<file path="src/rtl/lsu_pkg.sv">
// Shared types for the LSU issue queue: queue entry and issue bundle.
// Struct widths are fixed here and must match the module parameters.
package lsu_pkg;

    localparam int LSU_DATA_W = 32;
    localparam int LSU_ROB_W  = 4;
    localparam int LSU_PREG_W = 7;
    localparam int LSU_DEPTH  = 8;

    typedef struct packed {
        logic                  valid;
        logic                  memwrite;
        logic                  rs1_rdy;
        logic [LSU_PREG_W-1:0] prs1;
        logic [LSU_DATA_W-1:0] rs1_data;
        logic                  rs2_rdy;
        logic [LSU_PREG_W-1:0] prs2;
        logic [LSU_DATA_W-1:0] rs2_data;
        logic [LSU_DATA_W-1:0] imm;
        logic [LSU_PREG_W-1:0] prd;
        logic [LSU_ROB_W-1:0]  rob_tag;
    } lsu_iq_entry_t;

    typedef struct packed {
        logic                  valid;
        logic                  memwrite;
        logic [LSU_DATA_W-1:0] base_addr;
        logic [LSU_DATA_W-1:0] offset;
        logic [LSU_DATA_W-1:0] store_data;
        logic [LSU_PREG_W-1:0] prd;
        logic [LSU_ROB_W-1:0]  rob_tag;
    } lsu_issue_t;

    // Stores must additionally be at ROB head so memory is never written speculatively.
    function automatic logic entry_eligible(input lsu_iq_entry_t e,
                                            input logic [LSU_ROB_W-1:0] head_tag);
        return e.valid & e.rs1_rdy &
               (~e.memwrite | (e.rs2_rdy & (e.rob_tag == head_tag)));
    endfunction

endpackage

</file>
<file path="src/rtl/lsu_iq_wakeup.sv">
// Per-operand CDB tag compare: captures the broadcast value into a waiting operand.
module lsu_iq_wakeup #(
    parameter int DATA_WIDTH = 32,
    parameter int PREG_WIDTH = 7
) (
    input  logic                  i_valid,
    input  logic                  i_rdy,
    input  logic [PREG_WIDTH-1:0] i_tag,
    input  logic [DATA_WIDTH-1:0] i_data,
    input  logic                  i_cdb_valid,
    input  logic [PREG_WIDTH-1:0] i_cdb_prd,
    input  logic [DATA_WIDTH-1:0] i_cdb_data,
    output logic                  o_rdy,
    output logic [DATA_WIDTH-1:0] o_data
);

    logic hit;

    // An operand that is already ready keeps its value even if the tag reappears.
    assign hit    = i_valid & ~i_rdy & i_cdb_valid & (i_cdb_prd == i_tag);
    assign o_rdy  = i_rdy | hit;
    assign o_data = hit ? i_cdb_data : i_data;

endmodule

</file>
<file path="src/rtl/lsu_issue_queue.sv">
// In-order memory-op issue queue: captures operands from the CDB and issues the
// oldest op to the LSU once ready (stores only at ROB head).
module lsu_issue_queue
    import lsu_pkg::*;
#(
    parameter int DATA_WIDTH = LSU_DATA_W,
    parameter int ROB_WIDTH  = LSU_ROB_W,
    parameter int PREG_WIDTH = LSU_PREG_W,
    parameter int DEPTH      = LSU_DEPTH
) (
    input  logic                  clk,
    input  logic                  reset,
    input  logic                  i_disp_valid,
    output logic                  o_disp_ready,
    input  logic                  i_disp_memwrite,
    input  logic                  i_disp_rs1_rdy,
    input  logic [PREG_WIDTH-1:0] i_disp_prs1,
    input  logic [DATA_WIDTH-1:0] i_disp_rs1_data,
    input  logic                  i_disp_rs2_rdy,
    input  logic [PREG_WIDTH-1:0] i_disp_prs2,
    input  logic [DATA_WIDTH-1:0] i_disp_rs2_data,
    input  logic [DATA_WIDTH-1:0] i_disp_imm,
    input  logic [PREG_WIDTH-1:0] i_disp_prd,
    input  logic [ROB_WIDTH-1:0]  i_disp_rob_tag,
    input  logic                  i_cdb_valid,
    input  logic [PREG_WIDTH-1:0] i_cdb_prd,
    input  logic [DATA_WIDTH-1:0] i_cdb_data,
    input  logic [ROB_WIDTH-1:0]  i_rob_head_tag,
    input  logic                  i_flush,
    output logic                  o_valid,
    output logic                  o_memwrite,
    output logic [DATA_WIDTH-1:0] o_base_addr,
    output logic [DATA_WIDTH-1:0] o_offset,
    output logic [DATA_WIDTH-1:0] o_store_data,
    output logic [PREG_WIDTH-1:0] o_prd,
    output logic [ROB_WIDTH-1:0]  o_rob_tag
);

    localparam int              PTR_W    = $clog2(DEPTH);
    localparam logic [PTR_W:0]  FULL_CNT = (PTR_W+1)'(DEPTH);

    lsu_iq_entry_t    entries_q [DEPTH];
    lsu_iq_entry_t    entries_d [DEPTH];
    logic [PTR_W-1:0] head_q, head_d, tail_q, tail_d;
    logic [PTR_W:0]   count_q, count_d;
    lsu_issue_t       issue_q, issue_d;

    logic [DEPTH-1:0]      rs1_rdy_w, rs2_rdy_w;
    logic [DATA_WIDTH-1:0] rs1_data_w [DEPTH];
    logic [DATA_WIDTH-1:0] rs2_data_w [DEPTH];
    logic                  byp_rs1_rdy, byp_rs2_rdy;
    logic [DATA_WIDTH-1:0] byp_rs1_data, byp_rs2_data;

    lsu_iq_entry_t head_ent;
    logic          do_pop, do_push;

    for (genvar g = 0; g < DEPTH; g++) begin : g_wake
        lsu_iq_wakeup #(.DATA_WIDTH(DATA_WIDTH), .PREG_WIDTH(PREG_WIDTH)) u_rs1 (
            .i_valid(entries_q[g].valid), .i_rdy(entries_q[g].rs1_rdy),
            .i_tag(entries_q[g].prs1), .i_data(entries_q[g].rs1_data),
            .i_cdb_valid(i_cdb_valid), .i_cdb_prd(i_cdb_prd), .i_cdb_data(i_cdb_data),
            .o_rdy(rs1_rdy_w[g]), .o_data(rs1_data_w[g]));
        lsu_iq_wakeup #(.DATA_WIDTH(DATA_WIDTH), .PREG_WIDTH(PREG_WIDTH)) u_rs2 (
            .i_valid(entries_q[g].valid), .i_rdy(entries_q[g].rs2_rdy),
            .i_tag(entries_q[g].prs2), .i_data(entries_q[g].rs2_data),
            .i_cdb_valid(i_cdb_valid), .i_cdb_prd(i_cdb_prd), .i_cdb_data(i_cdb_data),
            .o_rdy(rs2_rdy_w[g]), .o_data(rs2_data_w[g]));
    end

    // Dispatch bypass: a broadcast in the dispatch cycle lands in the new entry.
    lsu_iq_wakeup #(.DATA_WIDTH(DATA_WIDTH), .PREG_WIDTH(PREG_WIDTH)) u_byp_rs1 (
        .i_valid(i_disp_valid), .i_rdy(i_disp_rs1_rdy),
        .i_tag(i_disp_prs1), .i_data(i_disp_rs1_data),
        .i_cdb_valid(i_cdb_valid), .i_cdb_prd(i_cdb_prd), .i_cdb_data(i_cdb_data),
        .o_rdy(byp_rs1_rdy), .o_data(byp_rs1_data));
    lsu_iq_wakeup #(.DATA_WIDTH(DATA_WIDTH), .PREG_WIDTH(PREG_WIDTH)) u_byp_rs2 (
        .i_valid(i_disp_valid), .i_rdy(i_disp_rs2_rdy),
        .i_tag(i_disp_prs2), .i_data(i_disp_rs2_data),
        .i_cdb_valid(i_cdb_valid), .i_cdb_prd(i_cdb_prd), .i_cdb_data(i_cdb_data),
        .o_rdy(byp_rs2_rdy), .o_data(byp_rs2_data));

    assign o_disp_ready = (count_q != FULL_CNT);
    assign head_ent     = entries_q[head_q];
    // Eligibility uses registered readiness, so a wakeup is usable the cycle after.
    assign do_pop       = entry_eligible(head_ent, i_rob_head_tag);
    assign do_push      = i_disp_valid & o_disp_ready;

    always_comb begin
        for (int i = 0; i < DEPTH; i++) begin
            entries_d[i]          = entries_q[i];
            entries_d[i].rs1_rdy  = rs1_rdy_w[i];
            entries_d[i].rs1_data = rs1_data_w[i];
            entries_d[i].rs2_rdy  = rs2_rdy_w[i];
            entries_d[i].rs2_data = rs2_data_w[i];
        end
        head_d  = head_q;
        tail_d  = tail_q;
        count_d = count_q;
        issue_d = '0;

        if (do_pop) begin
            entries_d[head_q].valid = 1'b0;
            head_d                  = head_q + 1'b1;
            issue_d.valid           = 1'b1;
            issue_d.memwrite        = head_ent.memwrite;
            issue_d.base_addr       = head_ent.rs1_data;
            issue_d.offset          = head_ent.imm;
            issue_d.store_data      = head_ent.rs2_data;
            issue_d.prd             = head_ent.prd;
            issue_d.rob_tag         = head_ent.rob_tag;
        end

        // Push never targets the popped slot: tail==head only when empty or full.
        if (do_push) begin
            entries_d[tail_q].valid    = 1'b1;
            entries_d[tail_q].memwrite = i_disp_memwrite;
            entries_d[tail_q].rs1_rdy  = byp_rs1_rdy;
            entries_d[tail_q].prs1     = i_disp_prs1;
            entries_d[tail_q].rs1_data = byp_rs1_data;
            entries_d[tail_q].rs2_rdy  = byp_rs2_rdy;
            entries_d[tail_q].prs2     = i_disp_prs2;
            entries_d[tail_q].rs2_data = byp_rs2_data;
            entries_d[tail_q].imm      = i_disp_imm;
            entries_d[tail_q].prd      = i_disp_prd;
            entries_d[tail_q].rob_tag  = i_disp_rob_tag;
            tail_d                     = tail_q + 1'b1;
        end

        count_d = count_q + (PTR_W+1)'(do_push) - (PTR_W+1)'(do_pop);

        if (i_flush) begin
            for (int i = 0; i < DEPTH; i++) entries_d[i].valid = 1'b0;
            head_d  = '0;
            tail_d  = '0;
            count_d = '0;
            issue_d = '0;
        end
    end

    always_ff @(posedge clk) begin
        if (reset) begin
            for (int i = 0; i < DEPTH; i++) entries_q[i] <= '0;
            head_q  <= '0;
            tail_q  <= '0;
            count_q <= '0;
            issue_q <= '0;
        end else begin
            for (int i = 0; i < DEPTH; i++) entries_q[i] <= entries_d[i];
            head_q  <= head_d;
            tail_q  <= tail_d;
            count_q <= count_d;
            issue_q <= issue_d;
        end
    end

    assign o_valid      = issue_q.valid;
    assign o_memwrite   = issue_q.memwrite;
    assign o_base_addr  = issue_q.base_addr;
    assign o_offset     = issue_q.offset;
    assign o_store_data = issue_q.store_data;
    assign o_prd        = issue_q.prd;
    assign o_rob_tag    = issue_q.rob_tag;

endmodule

</file>
<file path="config.mk">
export PLATFORM = ihp-sg13g2
export DESIGN_NAME = lsu_issue_queue
export DESIGN_NICKNAME = d
export VERILOG_FILES = /design/src/rtl/lsu_pkg.sv /design/src/rtl/lsu_iq_wakeup.sv /design/src/rtl/lsu_issue_queue.sv
export SDC_FILE = /design/constraint.sdc
export NUM_CORES = 2
export LEC_CHECK = 0
export BUFFER_PORTS_ARGS = -buffer_cell sg13g2_buf_2
export CAP_MARGIN = 30
export CORE_MARGIN = 30
export CORE_UTILIZATION = 45
export DETAILED_ROUTE_END_ITERATION = 10
export SLEW_MARGIN = 20
export SYNTH_ARGS = -nofsm -noshare
export SYNTH_HDL_FRONTEND = slang
export SYNTH_SLANG_ARGS = --single-unit
export TNS_END_PERCENT = 30
</file>
<file path="constraint.sdc">
create_clock -name clk -period 3.3 [get_ports clk]
set_input_delay 0.66 -clock clk [delete_from_list [all_inputs] [get_ports clk]]
set_output_delay 0.66 -clock clk [all_outputs]
set_load 0.03 [all_outputs]
</file>
# Yosys cells after proc, flatten, opt, wreduce, memory -nomap -nowiden
# Memories as Yosys holds them, arrays and structs flattened. A register that Yosys moved wholly into a read port is not among the register bits.
# Index checks and enable logic that the tools add are counted.
# word_totals
inputBits	172
ramBits	1000
word_cells	228
n_memories	1
ff_bits	119
out_inout_bits	110
# op_classes
muxes	78
eq_ne	20
addsub	4
bitwise_logic	107
magnitude_cmp	4
reduce_logical	4
# mem_list
memory	words	word_bits	rd	rd_ports_with_merged_regs	wr	line	text
entries_q	8	125	9	1	8	lsu_issue_queue.sv:42	lsu_iq_entry_t entries_q [DEPTH];
# op_table
cell	n
1000-bit bitwise mux	12
125-bit demux with 3-bit select	12
1000-bit 2-to-1 mux	2
125-bit 2-to-1 mux	10
32-bit 2-to-1 mux	18
7-bit equality test	18
124-bit 2-to-1 mux	1
123-bit 2-to-1 mux	1
122-bit 2-to-1 mux	1
115-bit 2-to-1 mux	1
109-bit 2-to-1 mux	1
83-bit 2-to-1 mux	1
82-bit 2-to-1 mux	1
75-bit 2-to-1 mux	1
1-bit AND	58
43-bit 2-to-1 mux	1
1-bit OR	27
1-bit inverter	20
1-bit 2-to-1 mux	11
11-bit 2-to-1 mux	1
4-bit greater-or-equal comparator (second input constant)	2
4-bit by 1-bit < comparator with 1-bit output (second input constant)	2
3-bit inverter with 4-bit output	2
3-bit by 1-bit adder with 3-bit output (second input constant)	2
9 further kinds	11

# Longest topological paths before layout
# logic_depth
ltp_word	21
ltp_mapped	15
ltp_nobuf	9

# Cells and area by module
# From an unflattened synthesis, not the netlist that was laid out.
# hier_totals
cells_unflattened	6205
hier_area_um2	111335.2
# modules_own_cells
mod	instances	seq_area_each_um2	area_per_inst_um2	cells_per_inst
lsu_issue_queue	1	54965.4	96671.2	5341
lsu_iq_wakeup	18	0.0	814.7	48

# Worst setup path before layout
# OpenSTA, ideal clock, no wires.
# synth_path
path_type	input -> register
startpoint	input i_cdb_prd[2]
endpoint	memory entries_q[2][48] (netlist name)
arrival_time_ps	1795
setup_time_ps	130
path_stages	10
path_slack_ps	1375
path_buffers	4
required_time_ps	3170
cell_sequence	buf_2 xor2_1 nor4_1 nand4_1 buf_2 buf_2 mux2_1 buf_2 nor2_1 nor3_1
# synth_rtl
item	line	text
start: declaration	lsu_issue_queue.sv:26	input logic [PREG_WIDTH-1:0] i_cdb_prd,
end: declaration	lsu_issue_queue.sv:42	

==> flow_metrics.py <==
metrics = {
    "yosys": {
        "yosysTopAreaCell": "dfrbpq_1",
        "synth-simple-area-share_pct": 19.84,
        "synth_cells": 6275,
        "synth_compound_area_share_pct": 5.292,
        "yosysWarnings": 1,
        "ys_seq_area_share_pct": 49.48,
        "synthXorXnorAreaFrac_pct": 1.751,
        "synth_comb_area_leader": "simple AND/OR/NAND/NOR gates",
        "synth-seq-cells": 1122,
        "synthMuxAreaShare_pct": 17.05,
        "synth.cell_area_um2": 111100,
        "yosys-top-cells-area": "dfrbpq_1 49%, mux2_1 9.6%, nand2_1 7.6%, mux4_1 7.5%, nor2_1 6.9%",
        "synth_top_area_share_pct": 49.48,
        "syn_area_per_cell_um2": 17.70,
        "synth_cell_types": 37,
    },
    "setup_path": {
        "worstPathRequired_ns": 3.61,
        "worstSetupEndpointType": "flop",
        "cp.arrival_ns": 3.05,
        "crit_chain": "buf_1, buf_1, buf_1, buf_1, buf_1, mux4_1, nand2_1, a21oi_1",
        "crit_buf_inv": 5,
        "reg2reg_slack_ns": 0.56,
        "crit_path_max_incr_delay_ns": 0.38,
        "worstPathMaxFanout": 8,
        "critPathKind": "reg -> reg",
        "critPathSlowestCell": "buf_1",
        "path_delay_family": "buffers and inverters",
        "critPathLaunchType": "flop",
        "worst_path_most_repeated_cell": "buf_1",
    },
    "route": {
        "num_vias": 49750,
        "wl_mm": 286.5,
        "avgViaCountPerCell": 6.197,
        "wl_per_cell_um": 35.69,
        "detail-route-antenna-nets": 0,
        "wl_metal2_mm": 145.6,
        "drt_iter0_drc": 2896,
        "metal4_length_mm": 12.45,
        "wl_metal3_mm": 128.2,
        "drc": 0,
        "drt_first_pass_iters": 5,
    },
    "power": {
        "leakagePower_uw": 7.897,
        "peakVddDrop_mv": 12.42,
        "intPower_uw": 28050,
        "p_comb_share_pct": 3.8,
        "clock_power_share_pct": 40.3,
        "p_switching_uw": 5420,
        "switching_share_pct": 16.19,
        "power_density_nw_per_um2": 256.6,
        "power_frac_seq_pct": 55.9,
    },
    "sta": {
        "holdWs_ns": 0.2960,
        "tns_ns": 0,
        "slew_headroom_pct": 74.41,
        "final_hold_viol_count": 0,
        "skew_ns": 0.04465,
        "fmax_mhz": 365.4,
        "min_period_over_period_pct": 82.92,
        "maxSlewViolCount": 0,
        "worst_pin_slew_ns": 0.6416,
        "grt_setup_unrepaired": "no",
        "setup_viol": 0,
        "final.min_clock_period_ns": 2.737,
        "drv_fanout": 1,
    },
    "status": {
        "outcome": "complete, but fails checks",
        "violations": "fanout limit",
    },
    "floorplan": {
        "fp.coreArea_um2": 245800,
        "row_count": 131,
        "dieArea_um2": 310100,
        "fp.dieH_um": 556.9,
        "nWellTaps": 0,
        "die_width_um": 556.9,
        "start_util_pct": 45.20,
        "io_pins": 282,
    },
    "global_routing": {
        "grt_pass1_wl_mm": 412.4,
        "grt.total_usage_pct": 11.55,
        "grt_max_degree": 17,
        "grt_antenna_before_repair": 4,
        "overflow": 0,
        "grt_pass1_vias": 49980,
    },
    "placed_design": {
        "port_buffers": 281,
        "gp_congestion": 0.5126,
        "place_area_um2": 121200,
        "dp_hpwl_mm": 214.6,
        "post-place-cells": 7822,
    },
    "finish": {
        "layout-drive-gt1-share_pct": 7.961,
        "stdcell_area_um2": 130500,
        "finalNonFillerCells": 8027,
        "syn_to_final_growth_pct": 17.47,
        "antenna_cells": 0,
        "n_fill_cell": 13470,
        "nNetsFinal": 8186,
    },
    "clock_network": {
        "cts_tree": "built",
        "cts_buffer_depth": 4,
        "clk_pin_slew_worst_paths_ns": 0.03,
        "cts_resized": 0,
        "clk_latency_ns": 0.45,
        "h-tree-depth": 5,
        "cts_setup_buffers": 0,
        "holdBufCountCts": 0,
        "ctsRootBufferMaster": "buf_16",
        "cts_made_buffers": 190,
        "cts_sinks": 1122,
    },
    "worst_hold_path": {
        "hp-class": "reg -> reg",
    },
    "job": {
        "cap_violations": 0,
    },
}
per-layer routing:
layer   vias to the layer above  share of wire (%)  GRT usage [%]
Metal1                    24530                  -              -
Metal5                        -              0.076              0
Metal2                    23730                 51          27.86
Metal4                       29                4.3         0.5011
Metal3                     1460                 45          18.71
worst register-to-register path, stage by stage, from the launching register on:
cell and delay (ns):
dfrbpq_1 0.28, buf_1 0.36, buf_1 0.37, buf_1 0.39
buf_1 0.38, buf_1 0.38, mux4_1 0.33, nand2_1 0.05
a21oi_1 0.08
cell usage after synthesis (all sizes together):
library cell	number
and4	1
nor4	22
a21oi	585
or2	4
nor2b	1
nand4	20
nor3	545
mux2	586
nand2b	5
o21ai	30
nand3	7
xor2	93
dfrbpq	1122
a21o	1
buf	732
nand3b	17
nand2	1166
mux4	218
tiehi	1
xnor2	41
and3	2
and2	9
nor2	1054
a221oi	1
inv	12
power by group through the flow:
stage | clock (uW) | sequential, uW | combinational, uW
finish | 13500 | 18700 | 1280
global route | 14000 | 18700 | 1410
CTS | 13500 | 18700 | 1250
detailed placement | 0 | 18800 | 1240
global placement | 0 | 18800 | 1230
floorplan | 0 | 18800 | 877
registers in the layout, summed over array words and instances, names as in the netlist, named ones only:
name,cells
o_base_addr,32
o_offset,32
tail_q,3
count_q,4
o_prd,7
o_store_data,32
o_memwrite,1
head_q,3
o_valid,1
o_rob_tag,4
entries_q,1000
stage by stage:
stage                     total power [uW]  util, %  setup WS [ns]
after global placement               20080    49.33         0.3624
after detailed placement             20090    49.33         0.3515
after CTS                            33450    53.10         0.5833
after floorplan                      19700        -          1.375
final                                33480    53.10         0.5635
after global routing                 34130    53.10         0.4834
cells in the final DEF, fill, tap and decap left out:
cell / netlist / routed
nand2_1: 1164 / 1164
dfrbpq_1: 1122 / 1122
tiehi: 1 / 1122
nor2_1: 1053 / 1053
buf_1: 326 / 783
mux2_1: 586 / 586
nor3_1: 545 / 545
a21oi_1: 535 / 535
buf_2: 272 / 352
mux4_1: 218 / 218
buf_16: 7 / 204
xor2_1: 93 / 93
a21oi_2: 50 / 50
xnor2_1: 41 / 41
o21ai_1: 30 / 30
nor4_1: 20 / 20
nand4_1: 20 / 20
buf_4: 101 / 19
nand3b_1: 17 / 17
inv_1: 8 / 9
and2_1: 9 / 9
nand3_1: 7 / 7
nand2b_1: 4 / 4
or2_1: 4 / 4
buf_8: 26 / 4
nand2_2: 2 / 2
and3_1: 2 / 2
inv_2: 2 / 2
nor4_2: 2 / 2
nor2_2: 1 / 1
nor2b_1: 1 / 1
inv_4: 1 / 1
a21o_1: 1 / 1
nand2b_2: 1 / 1
and4_1: 1 / 1
inv_8: 1 / 1
a221oi_1: 1 / 1
cell type report:
class	count	area, um2	share of cell area (%)
Clock buffer	204	9253	7.090
Tie cell	1122	8143	6.240
Inverter	12	87.09	0.06673
Timing Repair Buffer	1158	9246	7.085
Sequential cell	1122	54970	42.12
Multi-Input combinational cell	4408	48810	37.40
Clock inverter	1	5.443	0.004171
path summary, 6_finish.rpt:
kind | startpoint | end | cells after the start
min | entries_q[6][39] | entries_q[6][39] | 2
min reg2reg | entries_q[6][39] | entries_q[6][39] | 2
max | flop | o_store_data[28] | 8
max reg2reg | flop | o_store_data[28] | 8
kinds of logic (layout without fill, tap and decap cells):
logic type | count (synthesis) | after routing
xor gates and xnor gates | 134 | 134
DFF | 1122 | 1122
buffers and inverters | 744 | 1375
AOI/OAI and AO/OA | 617 | 617
muxes | 804 | 804
and+or+nand+nor | 2853 | 2853
other | 1 | 1122
(Power assumes the default switching activity.)
